File: src/rtl/crossing_scheduler.sv
// Traffic/pedestrian crossing sequencer with tick-based dwell timing and ped/car arbitration.
// Optional side-green extension while car_req is held: define EXTEND_GREEN_EN.
module crossing_scheduler #(
    parameter int unsigned T_GREEN    = 10,
    parameter int unsigned T_YELLOW   = 3,
    parameter int unsigned T_ALLRED   = 2,
    parameter int unsigned T_SIDE     = 8,
    parameter int unsigned T_WALK     = 6,
    parameter int unsigned T_SIDE_MAX = 16
) (
    input  logic       clock,
    input  logic       reset,
    input  logic       tick,
    input  logic       ped_req,
    input  logic       car_req,
    output logic [2:0] main_light,
    output logic [2:0] side_light,
    output logic       walk,
    output logic       ped_pending,
    output logic [2:0] phase
);

    typedef enum logic [2:0] {
        MAIN_GRN = 3'd0,
        MAIN_YEL = 3'd1,
        ALLRED_A = 3'd2,
        SIDE_GRN = 3'd3,
        SIDE_YEL = 3'd4,
        ALLRED_B = 3'd5,
        WALK     = 3'd6
    } state_e;

    localparam logic [2:0] LIGHT_R = 3'b100;
    localparam logic [2:0] LIGHT_Y = 3'b010;
    localparam logic [2:0] LIGHT_G = 3'b001;

    state_e     state_q, state_d;
    logic [7:0] timer_q, timer_d;
    logic       ped_pend_q, ped_pend_d;
    logic       last_q, last_d;
    logic       ped_prev_q;
    logic       ped_rise;
    logic       exp_green, exp_yellow, exp_allred, exp_side, exp_walk;

    assign ped_rise   = ped_req & ~ped_prev_q;
    // Main green is a minimum dwell: once reached, any later tick with a request leaves.
    assign exp_green  = tick && (timer_q >= 8'(T_GREEN - 1));
    assign exp_yellow = tick && (timer_q == 8'(T_YELLOW - 1));
    assign exp_allred = tick && (timer_q == 8'(T_ALLRED - 1));
    assign exp_walk   = tick && (timer_q == 8'(T_WALK - 1));
`ifdef EXTEND_GREEN_EN
    assign exp_side   = tick && (((timer_q >= 8'(T_SIDE - 1)) && !car_req) ||
                                 (timer_q == 8'(T_SIDE_MAX - 1)));
`else
    assign exp_side   = tick && (timer_q == 8'(T_SIDE - 1));
`endif

    always_comb begin
        state_d = state_q;
        last_d  = last_q;
        case (state_q)
            MAIN_GRN: if (exp_green && (ped_pend_q || car_req)) state_d = MAIN_YEL;
            MAIN_YEL: if (exp_yellow) state_d = ALLRED_A;
            ALLRED_A: begin
                if (exp_allred) begin
                    // Both pending: serve whichever was not served last (last_q=1 means car).
                    if (ped_pend_q && (!car_req || last_q)) begin
                        state_d = WALK;
                        last_d  = 1'b0;
                    end else if (car_req) begin
                        state_d = SIDE_GRN;
                        last_d  = 1'b1;
                    end else begin
                        state_d = ALLRED_B;
                    end
                end
            end
            SIDE_GRN: if (exp_side) state_d = SIDE_YEL;
            SIDE_YEL: if (exp_yellow) state_d = ALLRED_B;
            WALK:     if (exp_walk) state_d = ALLRED_B;
            ALLRED_B: if (exp_allred) state_d = MAIN_GRN;
            default:  state_d = MAIN_GRN;
        endcase
    end

    always_comb begin
        timer_d = timer_q;
        if (state_d != state_q) begin
            timer_d = '0;
        end else if (tick && (timer_q != '1)) begin
            timer_d = timer_q + 8'd1;
        end
    end

    always_comb begin
        ped_pend_d = ped_pend_q;
        if ((state_d == WALK) && (state_q != WALK)) begin
            ped_pend_d = 1'b0;
        end else if (ped_rise && (state_q != WALK)) begin
            ped_pend_d = 1'b1;
        end
    end

    always_ff @(posedge clock) begin
        if (reset) begin
            state_q    <= MAIN_GRN;
            timer_q    <= '0;
            ped_pend_q <= 1'b0;
            last_q     <= 1'b1;
            ped_prev_q <= ped_req;
        end else begin
            state_q    <= state_d;
            timer_q    <= timer_d;
            ped_pend_q <= ped_pend_d;
            last_q     <= last_d;
            ped_prev_q <= ped_req;
        end
    end

    always_comb begin
        main_light = LIGHT_R;
        side_light = LIGHT_R;
        walk       = 1'b0;
        case (state_q)
            MAIN_GRN: main_light = LIGHT_G;
            MAIN_YEL: main_light = LIGHT_Y;
            SIDE_GRN: side_light = LIGHT_G;
            SIDE_YEL: side_light = LIGHT_Y;
            WALK:     walk       = 1'b1;
            default:  ;
        endcase
    end

    assign ped_pending = ped_pend_q;
    assign phase       = state_q;

endmodule

File: config.mk
export PLATFORM = asap7
export DESIGN_NAME = crossing_scheduler
export DESIGN_NICKNAME = d
export VERILOG_FILES = /design/src/rtl/crossing_scheduler.sv
export SDC_FILE = /design/constraint.sdc
export NUM_CORES = 1
export LEC_CHECK = 0
export BUFFER_PORTS_ARGS = -buffer_cell BUFx2_ASAP7_75t_R
export CAP_MARGIN = 20
export CORE_UTILIZATION = 25
export CORNER = BC
export DETAILED_ROUTE_END_ITERATION = 8
export PLACE_DENSITY_LB_ADDON = 0.12
export SLEW_MARGIN = 5
export SYNTH_ARGS = -nofsm -noshare
export SYNTH_HDL_FRONTEND = slang
export SYNTH_SLANG_ARGS = --single-unit
File: constraint.sdc
# times in ps, capacitances in fF
create_clock -name clock -period 470 [get_ports clock]
set_input_delay 141 -clock clock [delete_from_list [all_inputs] [get_ports clock]]
set_output_delay 141 -clock clock [all_outputs]
set_load 1 [all_outputs]
=== After elaboration in Yosys (flattened, before gate mapping) ===
Cells that the tools add are included.

* Logic and storage cells: 56
* Input bits: 5
* Bits in registers: 14

* Equal/unequal tests: 14
* Multiplexer cells: 15
* Bitwise logic cells: 2
* Reduce and logical (&&, ||, !) cells: 18
* Add/sub/neg operators: 1
* $lt $le $gt $ge: 1

{| class="wikitable"
|+ Operators by type and width
! operator !! count
|-
| 3-bit 2-to-1 mux || 9
|-
| 3-bit case mux with 7 select lines || 1
|-
| 8-bit by 3-bit == test with 1-bit output, second input constant || 2
|-
| 3-bit == test, second input constant || 4
|-
| 3-bit case mux with 2 select lines || 2
|-
| 1-bit logical AND || 10
|-
| 8-bit by 1-bit adder with 8-bit output, second input constant || 1
|-
| 8-bit by 1-bit == test with 1-bit output, second input constant || 1
|-
| 8-bit by 2-bit == test with 1-bit output, second input constant || 1
|-
| 8-bit by 4-bit >= comparator with 1-bit output, second input constant || 1
|-
| 8-bit != test, second input constant || 1
|-
| 3-bit by 2-bit == test with 1-bit output, second input constant || 2
|-
| 2-bit OR reduction || 2
|-
| 3-bit by 1-bit == test with 1-bit output, second input constant || 1
|-
| 3-bit logical NOT || 1
|-
| 1-bit 2-to-1 mux || 3
|-
| 3-bit != test || 1
|-
| 3-bit != test, second input constant || 1
|-
| 3-bit AND reduction || 1
|-
| 1-bit logical OR || 2
|-
| 2-bit nonzero test || 1
|-
| 1-bit AND || 1
|-
| 1-bit logical NOT || 1
|-
| 1-bit NOT || 1
|}

=== Longest topological paths before layout ===
Gate-level depths: netlist of run 1.

* Depth in word-level cells: 9
* Depth in mapped cells: 8

=== Least setup slack after synthesis of run 1 ===
Ideal clock, no wire load.

* Kind: input-to-reg
* Start point: input tick
* End point: register timer_q[2]
* Setup slack: 170.7 ps
* Required time: 454.8 ps
* Buffers on the path: 0
* Stages: 6
* Arrival time: 284.1 ps
* Cell sequence: AND2x2 AND4x2 AOI211x1 OR5x1 NOR2x2 OA211x2

* Longest elaborated chain between the ends: 6
* Elaborated cells on any way between the ends: 17
* Those cells by class: 1 x eq/ne; 8 x mux; 8 x reduce/logical

{| class="wikitable"
|+ RTL lines
! what !! line !! text
|-
| start: declaration || 13 || <nowiki>input logic tick,</nowiki>
|-
| 1-bit logical AND || 47 || <nowiki>assign exp_green = tick && (timer_q >= 8'(T_GREEN - 1));</nowiki>
|-
| 1-bit logical AND || 62 || <nowiki>MAIN_GRN: if (exp_green && (ped_pend_q || car_req)) state_d = MAIN_YEL;</nowiki>
|-
| 3-bit 2-to-1 mux || 62 ||
|-
| 3-bit case mux with 7 select lines || 61 || <nowiki>case (state_q)</nowiki>
|-
| 3-bit != test || 88 || <nowiki>if (state_d != state_q) begin</nowiki>
|-
| 2-bit OR reduction (no source line) || - ||
|-
| end signal: assignment || 113 || <nowiki>timer_q <= timer_d;</nowiki>
|-
| end: declaration || 38 || <nowiki>logic [7:0] timer_q, timer_d;</nowiki>
|}

Parallel ways exist; a longest one is shown, timed or not.
A chain may end at the register's enable or synchronous reset.

=== Final worst setup path of run 1 ===
* Start point: register state_q[0] (netlist: phase[0])
* End point: output side_light[2]

* Longest elaborated chain between the ends: 2
* Elaborated cells on any way between the ends: 3
* Those cells by class: 2 x eq/ne; 1 x mux

{| class="wikitable"
|+ RTL lines
! what !! line !! text
|-
| start: declaration || 37 || <nowiki>state_e state_q, state_d;</nowiki>
|-
| start signal: assignment || 112 || <nowiki>state_q <= state_d;</nowiki>
|-
| 3-bit == test / 3-bit by 2-bit == test with 1-bit output (equally long branches) || 124 || <nowiki>case (state_q)</nowiki>
|-
| 3-bit case mux with 2 select lines (*) || 124 ||
|-
| end: declaration || 17 || <nowiki>output logic [2:0] side_light,</nowiki>
|}

Every way passes the cells marked *; elsewhere a longest branch is shown, timed or not.

==> results of run 1 <==
==> power by group through the flow <==
stage          combinational (uW)  clock, uW  sequential, uW
2_1_floorplan                10.9          0            48.2
3_3_place_gp                 11.4          0            50.2
3_5_place_dp                 11.3          0            50.1
4_1_cts                      11.3       29.6            48.4
5_1_grt                      11.8       30.9            48.5
6_report                     11.4       28.7            48.4
==> metrics by stage <==
step | hold WS, ps | power (uW) | worst slack (ps)
floorplan | 52.4 | 59.2 | 171
global placement | 54.5 | 61.6 | 142
detailed placement | 54.5 | 61.4 | 140
CTS | 55.1 | 89.3 | 109
global route | 57.2 | 91.2 | 102
finish | 54.7 | 88.5 | 110
==> cells in the mapped netlist (3+ instances only) <==
library cell,count
AND2x2_ASAP7_75t_R,5
AND3x1_ASAP7_75t_R,10
AND5x1_ASAP7_75t_R,3
AO21x1_ASAP7_75t_R,5
BUFx2_ASAP7_75t_R,5
DFFHQNx1_ASAP7_75t_R,14
INVx1_ASAP7_75t_R,14
NAND2x1_ASAP7_75t_R,5
NOR2x1_ASAP7_75t_R,7
OA211x2_ASAP7_75t_R,12
OA21x2_ASAP7_75t_R,6
OAI21x1_ASAP7_75t_R,5
OR2x2_ASAP7_75t_R,4
OR3x1_ASAP7_75t_R,4
OR4x1_ASAP7_75t_R,5
==> area by class of cell <==
type,count,area [um2]
tap,56,1.63
timing repair buffer,15,1.09
multi-input combinational,91,9.61
inverter,16,0.729
clock buffer,4,0.335
fill,283,40.9
sequential,14,4.08
==> state kept, by name (all words and copies together) (netlist names) <==
register     cells
ped_pending      1
phase            3
timer_q          8
last_q           1
ped_prev_q       1
==> path summary, 6_finish.rpt <==
check	to	slack, ps
worst max-delay path	side_light[2]	110
worst min-delay path	last_q$_SDFFE_PP1P_	55
worst min register to register	last_q$_SDFFE_PP1P_	55
worst max register to register	timer_q[2]$_SDFFE_PP0P_	205
==> metal layers <==
metal,up-vias,routed length (um),global-route usage [%]
M7,-,0,0
M6,0,0,0
M5,0,7,0.792
M4,14,27,1.77
M3,56,146,7.57
M2,643,139,10.1
M1,490,-,-
==> cell families after synthesis <==
| group | Yosys count | share of synthesized area [%] |
|---|---|---|
| AND/OR/NAND/NOR | 53 | 34.6 |
| flip-flops | 14 | 27.1 |
| buffers and inverters | 24 | 9.10 |
| XOR/XNOR | 1 | 1.06 |
| AO/OA/AOI/OAI | 37 | 28.2 |
==> worst max-delay path: cells and delay by family (launching register included) <==
family,cells,cell delay (ps)
DFF,1,66
buffers and inverters,2,65
and+or+nand+nor,2,53
==> layout by cell type (no fill, tap or decap), drive strengths merged, types with 2 or more instances in the layout <==
master,Yosys,routed
AOI22,2,2
OA211,12,12
AND2,5,5
OA21,6,6
AND4,4,4
OR2,4,4
BUF,8,19
NAND2,5,5
AO21,6,6
NOR2,9,9
OR5,2,2
OAI21,5,5
INV,16,16
AOI21,2,2
AND5,3,3
NOR3,2,2
DFFHQN,14,14
AND3,10,10
OR3,4,4
OR4,5,5
==> results by stage, run 1 <==
Floorplan:
- The die outline area is approximately 95 um2.
- The total area inside the core boundary comes to a little under 60 um2.
- 16 I/O pins were placed.
- The die is 9.76 um tall.
- After floorplanning, the core was divided into 28 placement rows.
- The floorplan step set the die width to 9.76 um.
- The initial utilization of the core area, before any placement, comes to 25.8%.

Critical path:
- The startpoint of the lowest-slack register-to-register path is phase[0]$_SDFF_PP0_.
- The critical path starts at phase[0]$_SDFF_PP0_.
- For the worst flop-to-flop path, the logic depth is 6.
- The critical path goes through INVx1 > AND3x1 > NOR2x1 > BUFx2.
- The worst setup path is captured at an output pin.
- The critical path class is flop to output pin.
- STA puts the critical path data arrival time at between 200 and 250 ps.
- In this run the worst path has a maximum fanout of 12.
- The slowest stage of the critical path belongs to the cell DFFHQNx1_ASAP7_75t_R.
- The required arrival time at the worst endpoint is 329 ps.
- The startpoint type of the worst setup path is a flop.
- The largest single stage delay on the critical path is around 66 ps.

Timing:
- The total count of hold-check failures in the final report was 0.
- Derived from the worst setup path, the maximum achievable clock frequency is around 2800 MHz.
- At the pin with the least slew margin, the transition time is 75.9 ps.
- Measured against its own limit, the worst slew margin works out to between 70% and 80%.
- Adding up every negative setup slack in the final design gives 0 ps.
- The worst path in the final design needs a cycle of about 360 ps, including I/O delays and setup.
- Setup repair after global routing left no endpoint under its margin.
- The number of max-slew violations in the final report is 0.
- The final setup skew is between 2 and 3 ps.
- Setup violations remaining at the end of the flow were counted as 0.
- After layout, the worst path uses approximately 77% of the clock period.

Clocking:
- The H-tree depth is 1.
- TritonCTS built the clock tree.
- Clock-pin slew was measured on the worst setup and hold paths at 20 ps.
- The root buffer cell is BUFx2_ASAP7_75t_R.
- At the later pin of the worst-skew pair, clock insertion delay measures 32 ps.
- The longest clock path from root to sink contains 2 buffers.
- The clock buffer count from CTS is 3.
- Post-CTS repair changed the size of 0 cells.
- Clock tree synthesis found a total of 14 sinks.
- The number of buffers inserted to repair setup after CTS is 0.
- Hold repair after CTS inserted 0 buffers.

Layout:
- 0 antenna diodes ended up in the layout.
- The final cell count without fillers is 196.
- The post-layout instance area is 17.5 um2.
- The proportion of layout cells with a drive suffix above 1 is 39.3%.
- Measured on the finished design, the core utilization comes to 29.9%.
- The layout overhead on the synthesized area is 16.1%.
- The post-layout net count is around 150.

Route:
- The final wirelength is between 300 and 400 um.
- The count of nets left with antenna violations once routing finished came out at 0.
- After detailed routing, the average wire length per cell comes to approximately 1.6 um.
- For this run, the detailed router's first-pass iteration total came to 2.
- The number of design rule violations left after detail routing is 0.
- The final route contains 1203 vias.
- The mean number of vias per cell is ~6.1.
- The number of DRC markers in iteration 0 is 33.

Min path:
- The worst hold path stage count is 2.
- The worst hold path belongs to the class flop to flop.
- The beginning of the worst hold path is last_q$_SDFFE_PP1P_.

Synthesis:
- The top cell type's share of synthesized area is 27.1%.
- The cell count after synthesis came out at around 130.
- When the netlist entered floorplanning its net count stood at ~130.
- The cell type contributing the most total cell area after synthesis is DFFHQNx1_ASAP7_75t_R.
- Of all flip-flops after synthesis, the portion carrying an async set or reset was 0%.
- After synthesis, the mean cell area works out to between 0.1 and 0.15 um2.
- For this run, the register share of the synthesized area comes to a little over a quarter.
- Sorting the synthesized cells by area gives the leading types as DFFHQNx1_ASAP7_75t_R (27%), OA211x2_ASAP7_75t_R (9.3%), AND3x1_ASAP7_75t_R (5.8%).
- For this run, the number of Yosys warnings is 1.
- Among all flip-flop cells after synthesis, the most frequent one is DFFHQNx1_ASAP7_75t_R.
- Synthesis inferred 14 register bits.
- The number of different library cells used by synthesis comes to 31.
- The area of the mapped netlist is approximately 15 um2.

Pwr:
- The internal power summed over all cells is 65.0 uW.
- The proportion of power drawn by flip-flops and latches is ~55%.
- The worst-case IR drop observed on VDD is between 1000 and 1500 uV.
- The reported leakage power is roughly 0.011 uW.
- Power spread over the standard cell area amounts to 5060 nW/um2.
- The power share of the combinational group is between 10% and 20%.
- The clock network power share is between 30% and 40%.
- The power dissipated by switching net loads is about 24 uW.
- The proportion of total power due to net switching is 26.6%.

GRT:
- The total congestion overflow after global routing is 0.
- Across every metal layer, demand over resource in global routing totals just over 4%.
- The via count of the first global-routing pass is about 1.1k.
- The maximum number of pins on one net before global-route repair is 13.
- The first global-routing pass estimated 522 um of wire.

Placement:
- After detailed placement, the total cell area comes to 17.1 um2.
- The estimated wirelength of the detail-placed design is between 200 and 300 um.
- The number of port buffers is 15.
- The congestion estimate from routability-driven global placement came to roughly 0.54.
- The placed instance count is 192.

Job:
- The tool flagged a number of max-cap violations equal to 0.

Outcome:
- The flow ran to the end, and the final reports show no timing, DRC or antenna violations.
No activity file was read; power rests on OpenSTA's default activity.
==> run 2: changes to the inputs <==
==> constraint.sdc (replaced) <==
# times in ps, capacitances in fF
create_clock -name clock -period 300 [get_ports clock]
set_input_delay 90 -clock clock [delete_from_list [all_inputs] [get_ports clock]]
set_output_delay 90 -clock clock [all_outputs]
set_load 1 [all_outputs]
==> run 2 against run 1 <==
  * Clock power up 56%
  * Worst setup slack worse by 74 ps
  * Sequential share of layout area down 0.12 points
  * Power up 56%
  * Clock skew down 0.28 ps
  * Die area unchanged
  * Routed wire length up 0.94%
  * Highest routed layer unchanged
==> results by stage, run 2 (same netlist as run 1, synthesis figures left out) <==
Route:
- The remaining antenna violation count is 0 (unchanged).
- The number of DRC markers in iteration 0 was 38 (was 33).
- The mean number of vias per cell came to 6.29 (was 6.14).
- The number of design rule violations left after detail routing is 0 (unchanged).
- The number of detailed-route iterations in the first pass is 3 (was 2).
- The average wire length per cell after detail routing is 1.64 um (was 1.63 um).
- The final wirelength is 323 um (was 320 um).
- The overall via count from detail_route came to 1240 (was 1203).

Critical path:
- The critical path class is flop to output pin (unchanged).
- The maximum fanout count along the critical path came to 12 (unchanged).
- The worst reg-to-reg setup slack is 66 ps (was 205 ps).
- The critical path's slowest cell is DFFHQNx1_ASAP7_75t_R (unchanged).
- Series of cell instances along the critical path: INVx1 > AND3x1 > NOR2x1 > BUFx2 (unchanged).
- The combined buffer and inverter count along the critical path is 2 (unchanged).
- The arrival time at the worst endpoint is 174 ps (was 219 ps).
- The required arrival time at the worst endpoint is 210 ps (was 329 ps).
- The capturing element type of the critical path was an output pin (unchanged).
- The worst stage delay on the critical path is 40 ps (was 66 ps).
- The startpoint type of the worst setup path is a flop (unchanged).
- The kind of cell adding the most delay to the critical path is simple AND/OR/NAND/NOR gates (was flip-flops).

Clocking:
- The clock transition time at the flip-flop clock pins of the worst setup and hold paths is 19 ps (was 20 ps).
- The largest buffer count on any clock path was 2 (unchanged).
- The number of clock sinks is 14 (unchanged).
- The hold buffer count at CTS is 0 (unchanged).
- The insertion delay to the later sink of the worst-skew pair is 31 ps (was 32 ps).
- The clock tree from TritonCTS is done (unchanged).
- The clock buffer count from CTS is 3 (unchanged).
- The H-tree depth is 1 (unchanged).
- The count of cells resized by post-cts repair came to 0 (unchanged).
- The number of buffers inserted to repair setup after CTS came to 0 (unchanged).
- The root buffer cell was BUFx2_ASAP7_75t_R (unchanged).

Floorplan:
- The core area is 58.4 um2 (unchanged).
- The count of standard-cell rows is 28 (unchanged).
- The overall die width came to 9.76 um (unchanged).
- The I/O pin count came to 16 (unchanged).
- The overall die height is 9.76 um (unchanged).
- The die outline area is 95.3 um2 (unchanged).
- The starting density of the core is 25.8% (unchanged).

Layout:
- The final antenna diode count is 0 (unchanged).
- Commonest non-fill, non-tap cells in the layout: BUFx2_ASAP7_75t_R (18), INVx1_ASAP7_75t_R (14), DFFHQNx1_ASAP7_75t_R (14), OA211x2_ASAP7_75t_R (12), AND3x1_ASAP7_75t_R (10) (unchanged).
- The most common cell after layout, fill and taps aside is BUFx2_ASAP7_75t_R (unchanged).
- The proportion of layout cells with a drive suffix above 1 is 39.7% (was 39.3%).
- The post-layout net count is 147 (was 146).
- The flip-flop count of the largest register, all copies and words added is 8 (unchanged).
- The total of fill cells in the finished design came to 289 (was 283).
- The register ranked first by flip-flop count is timer_q (unchanged).
- The layout overhead on the synthesized area was 16.7% (was 16.1%).

Job:
- The number of max-cap violations is 0 (unchanged).

Placement:
- The number of port buffers is 15 (unchanged).
- The placer's final routability congestion estimate is 0.539 (was 0.537).
- The placement-stage worst setup slack was 21.1 ps (was 140 ps).
- The estimated wirelength of the detail-placed design is 264 um (was 259 um).

Timing:
- The transition time at the pin with the least slew margin is 73.6 ps (was 75.9 ps).
- RSZ-0062 raised after global routing: no (unchanged).
- The final worst slack is 36.5 ps (was 110 ps).
- The total setup violations reported at the end of the flow is 0 (unchanged).
- The worst slew slack as a fraction of its limit is 77.0% (was 76.3%).
- The number of max-slew violations in the final report is 0 (unchanged).
- The final setup skew is 2.52 ps (was 2.80 ps).
- The highest clock rate is about 3800 MHz.
- The total count of hold-check failures in the final report was 0 (unchanged).
- The sum of negative setup slack was 0 ps (unchanged).
- The share of the cycle needed by the critical path after routing is between 80% and 90%.
- The clock period could shrink to ~260 ps.

Min path:
- The kind of path behind the tightest hold check is flop to flop (unchanged).

Pwr:
- The power density over the cells was 7870 nW/um2 (was 5060 nW/um2).
- The reported leakage power was 0.0113 uW (was 0.0111 uW).
- The maximum VDD drop is 2160 uV (was 1250 uV).

GRT:
- The via count of the first global-routing pass is 1124 (was 1139).
- The maximum number of pins on one net before global-route repair is 13 (unchanged).
- The total congestion overflow after global routing is 0 (unchanged).
- The first-pass GRT wire length came to 519 um (was 522 um).
- The all-layer global routing usage came to 4.22% (was 4.15%).

Outcome:
- Result of the run: finished clean (unchanged).
-- run 2: cell types whose count changed in the layout (fill, tap and decap cells not counted) --
cell               before  now
BUFx3_ASAP7_75t_R       0    1
-- run 2: tightest hold or removal path, cell delays in order, from the launching register on --
cell	delay [ps]
DFFHQNx1_ASAP7_75t_R	46
OAI21x1_ASAP7_75t_R	7
AO21x1_ASAP7_75t_R	15
-- run 2: layout make-up --
type / instances / area, um2 / share of cell area, %
clock buffers: 4 / 0.335 / 1.91
multi-input cells: 91 / 9.61 / 54.7
well taps: 56 / 1.63 / 9.29
flip-flops and latches: 14 / 4.08 / 23.2
inverters: 16 / 0.729 / 4.15
repair buffers: 16 / 1.18 / 6.72
-- run 2: where the power goes --
group / internal [uW] / switching (uW)
Sequential: 71.7 / 4.14
Combinational: 8.68 / 9.09
Clock: 21.5 / 23.2
Total: 102 / 36.4
-- run 2: worst paths after layout --
kind | from | cells after the start | end
max | phase[0]$_SDFF_PP0_ | 4 | side_light[2]
min | last_q$_SDFFE_PP1P_ | 2 | last_q$_SDFFE_PP1P_
max reg2reg | timer_q[4]$_SDFFE_PP0P_ | 6 | timer_q[3]$_SDFFE_PP0P_
min reg2reg | last_q$_SDFFE_PP1P_ | 2 | last_q$_SDFFE_PP1P_
-- run 2: metal layers --
layer  GRT usage [%]  part of all wire (%)  wire length (um)  up-vias
M4              1.81                   8.4                27       13
M1                 -                     -                 -      492
M7                 0                     0                 0        -
M3              7.64                    44               141       73
M6                 0                     0                 0        0
M5             0.880                   2.2                 7        0
M2              10.2                    46               147      662
-- run 2: stage by stage --
stage | utilization [%] | cells | area [um2] | hold slack, ps | total power [uW]
finish | 30.1 | 197 | 17.6 | 54.7 | 138
global route | 30.1 | 197 | 17.6 | 54.9 | 142
CTS | 30.1 | 197 | 17.6 | 55.0 | 139
detailed placement | 29.5 | 193 | 17.2 | 54.6 | 96.2
global placement | 29.5 | 193 | 17.2 | 54.6 | 96.5
floorplan | - | 129 | 15.1 | 52.4 | 92.7
==> run 3: changes to the inputs <==
==> config.mk (replaced) <==
export PLATFORM = asap7
export DESIGN_NAME = crossing_scheduler
export DESIGN_NICKNAME = d
export VERILOG_FILES = /design/src/rtl/crossing_scheduler.sv
export SDC_FILE = /design/constraint.sdc
export NUM_CORES = 1
export LEC_CHECK = 0
export CAP_MARGIN = 20
export CORE_UTILIZATION = 32
export CORNER = BC
export DETAILED_ROUTE_END_ITERATION = 8
export DONT_BUFFER_PORTS = 1
export PLACE_DENSITY_LB_ADDON = 0.12
export SYNTH_ARGS = -nofsm -noshare
export SYNTH_HDL_FRONTEND = slang
export SYNTH_SLANG_ARGS = --single-unit
==> run 3 against run 2 <==
  * Flip-flop and latch count stayed put
  * Fmax is 6.8% higher
  * Largest cell class unchanged
  * Largest power group unchanged
  * Sequential share of layout area is 1.7 points higher
  * Via count is 5.4% lower
  * Core utilization is 5.6 points higher
==> results by stage, run 3 (same netlist as run 1, synthesis figures left out) <==
Clocking:
- The clock transition time at the flip-flop clock pins of the worst setup and hold paths was 19 ps (about the same).
- The count of cells resized by post-cts repair is 0 (unchanged).
- The clock tree from TritonCTS is done (unchanged).
- The insertion delay to the later sink of the worst-skew pair is 31 ps (about the same).
- The H-tree depth is 1 (unchanged).
- The clock buffer count from CTS is 3 (unchanged).
- The largest buffer count on any clock path is 2 (unchanged).
- The hold buffer count at CTS is 0 (unchanged).
- The number of clock sinks was 14 (unchanged).
- The number of buffers inserted to repair setup after CTS is 0 (unchanged).
- The root buffer cell was BUFx2_ASAP7_75t_R (unchanged).

Route:
- The average wire length per cell after detail routing is 1.78 um (was 1.64 um).
- The number of DRC markers in iteration 0 is 12 (was 38).
- The overall via count from detail_route is 1173 (was 1240).
- The number of detailed-route iterations in the first pass is 3 (unchanged).
- The final wirelength came to 315 um (was 323 um).
- The number of design rule violations left after detail routing came to 0 (unchanged).
- The remaining antenna violation count is 0 (unchanged).
- The mean number of vias per cell is 6.63 (was 6.29).

Timing:
- The final critical-path required period is 247 ps (was 264 ps).
- The total setup violations reported at the end of the flow is 0 (unchanged).
- The final setup skew came to 2.11 ps (was 2.52 ps).
- The total count of hold-check failures in the final report came to 0 (unchanged).
- The highest clock rate came to 4050 MHz (was 3800 MHz).
- The sum of negative setup slack is 0 ps (unchanged).
- The worst slew slack as a fraction of its limit came to 75.8% (was 77.0%).
- The transition time at the pin with the least slew margin is 77.4 ps (was 73.6 ps).
- The share of the cycle needed by the critical path after routing is 82.3% (was 87.8%).
- The number of max-slew violations in the final report came to 0 (unchanged).
- RSZ-0062 raised after global routing: no (unchanged).

Floorplan:
- The starting density of the core is 32.8% (was 25.8%).
- The I/O pin count was 16 (unchanged).
- The count of standard-cell rows is 25 (was 28).
- The core area was 45.9 um2 (was 58.4 um2).
- The overall die height is 8.86 um (was 9.76 um).
- The die outline area came to 78.5 um2 (was 95.3 um2).
- The overall die width is 8.86 um (was 9.76 um).

GRT:
- The all-layer global routing usage is 5.00% (was 4.22%).
- The total congestion overflow after global routing was 0 (unchanged).
- The via count of the first global-routing pass is 1050 (was 1124).
- The first-pass GRT wire length is 494 um (was 519 um).
- The maximum number of pins on one net before global-route repair came to 13 (unchanged).

Placement:
- The placer's final routability congestion estimate is 0.517 (was 0.539).
- The number of port buffers is 0 (was 15).
- The estimated wirelength of the detail-placed design is 252 um (was 264 um).

Min path:
- The worst hold path stage count is 0 (was 2).
- The kind of path behind the tightest hold check is input pin to flop (was flop to flop).
- The beginning of the worst hold path is ped_req (was last_q$_SDFFE_PP1P_).

Layout:
- The final antenna diode count was 0 (unchanged).
- The register ranked first by flip-flop count is timer_q (unchanged).
- The flip-flop count of the largest register, all copies and words added was 8 (unchanged).
- The layout overhead on the synthesized area is 8.81% (was 16.7%).
- The proportion of layout cells with a drive suffix above 1 is 33.1% (was 39.7%).
- Commonest non-fill, non-tap cells in the layout: INVx1_ASAP7_75t_R (14), DFFHQNx1_ASAP7_75t_R (14), OA211x2_ASAP7_75t_R (12), AND3x1_ASAP7_75t_R (10), NOR2x1_ASAP7_75t_R (7) (was BUFx2_ASAP7_75t_R (18), INVx1_ASAP7_75t_R (14), DFFHQNx1_ASAP7_75t_R (14), OA211x2_ASAP7_75t_R (12), AND3x1_ASAP7_75t_R (10)).
- The post-layout net count is 133 (was 147).
- The post-route core utilization is 35.7% (was 30.1%).

Pwr:
- The reported leakage power came to 0.0104 uW (was 0.0113 uW).
- The maximum VDD drop is 2000 uV (was 2160 uV).
- The power density over the cells is 8290 nW/um2 (was 7870 nW/um2).

Job:
- The number of max-cap violations is 0 (unchanged).

Critical path:
- The critical path class is flop to output pin (unchanged).
- The maximum fanout count along the critical path was 7 (was 12).
- The startpoint type of the worst setup path is a flop (unchanged).
- The required arrival time at the worst endpoint is 210 ps (about the same).
- The worst setup path startpoint is phase[1]$_SDFF_PP0_ (was phase[0]$_SDFF_PP0_).
- The count of cells along the worst register-to-register path is 6 (unchanged).
- The capturing element type of the critical path was an output pin (unchanged).
- The startpoint of the lowest-slack register-to-register path is timer_q[4]$_SDFFE_PP0P_ (unchanged).
- The arrival time at the worst endpoint is 157 ps (was 174 ps).

Outcome:
- Result of the run: finished clean (unchanged).
run 3: cell types whose count changed in the layout (fill, tap and decap cells not counted), sizes merged:
cell	change
BUF	-14
run 3: stage by stage:
| step | total power, uW | cells | setup WS (ps) | hold WS [ps] | instance area (um2) |
|---|---|---|---|---|---|
| finish | 136 | 177 | 53.2 | 45.0 | 16.4 |
| global route | 140 | 177 | 45.8 | 42.4 | 16.4 |
| global placement | 93.5 | 173 | 43.5 | 54.2 | 16.1 |
| floorplan | 92.7 | 129 | 51.7 | 52.4 | 15.1 |
| detailed placement | 93.4 | 173 | 42.4 | 54.7 | 16.1 |
| CTS | 136 | 177 | 51.8 | 44.3 | 16.4 |
run 3: cell type report:
type,instances,area (um2)
clock buffers,4,0.335
fillers,231,29.5
inverters,16,0.729
multi-input cells,91,9.61
flip-flops and latches,14,4.08
well taps,50,1.46
repair buffers,2,0.175
run 3: power breakdown:
group	total (uW)	leakage [uW]	internal [uW]	switching [uW]
clock network	45.0	0.000217	21.5	23.5
logic	14.9	0.00795	7.57	7.29
registers	76.0	0.00224	71.6	4.33
total	136	0.0104	101	35.1
run 3: path summary, 6_finish.rpt:
kind | slack (ps) | end
min | 45 | ped_prev_q$_DFF_P_
max reg2reg | 68 | timer_q[6]$_SDFFE_PP0P_
max | 53 | side_light[2]
min reg2reg | 55 | last_q$_SDFFE_PP1P_
run 3: critical path, cell delays in order, from the launching register on:
cell and delay [ps]:
DFFHQNx1_ASAP7_75t_R 53, INVx2_ASAP7_75t_R 20, AND3x1_ASAP7_75t_R 35, NOR2x1_ASAP7_75t_R 16
run 3: layer usage:
layer	global-route usage [%]	vias to the layer above	wire [um]
M1	-	464	-
M2	11.4	628	126
M3	9.35	71	144
M4	2.38	10	33
M5	1.16	0	10
M6	0	0	0
M7	0	-	0
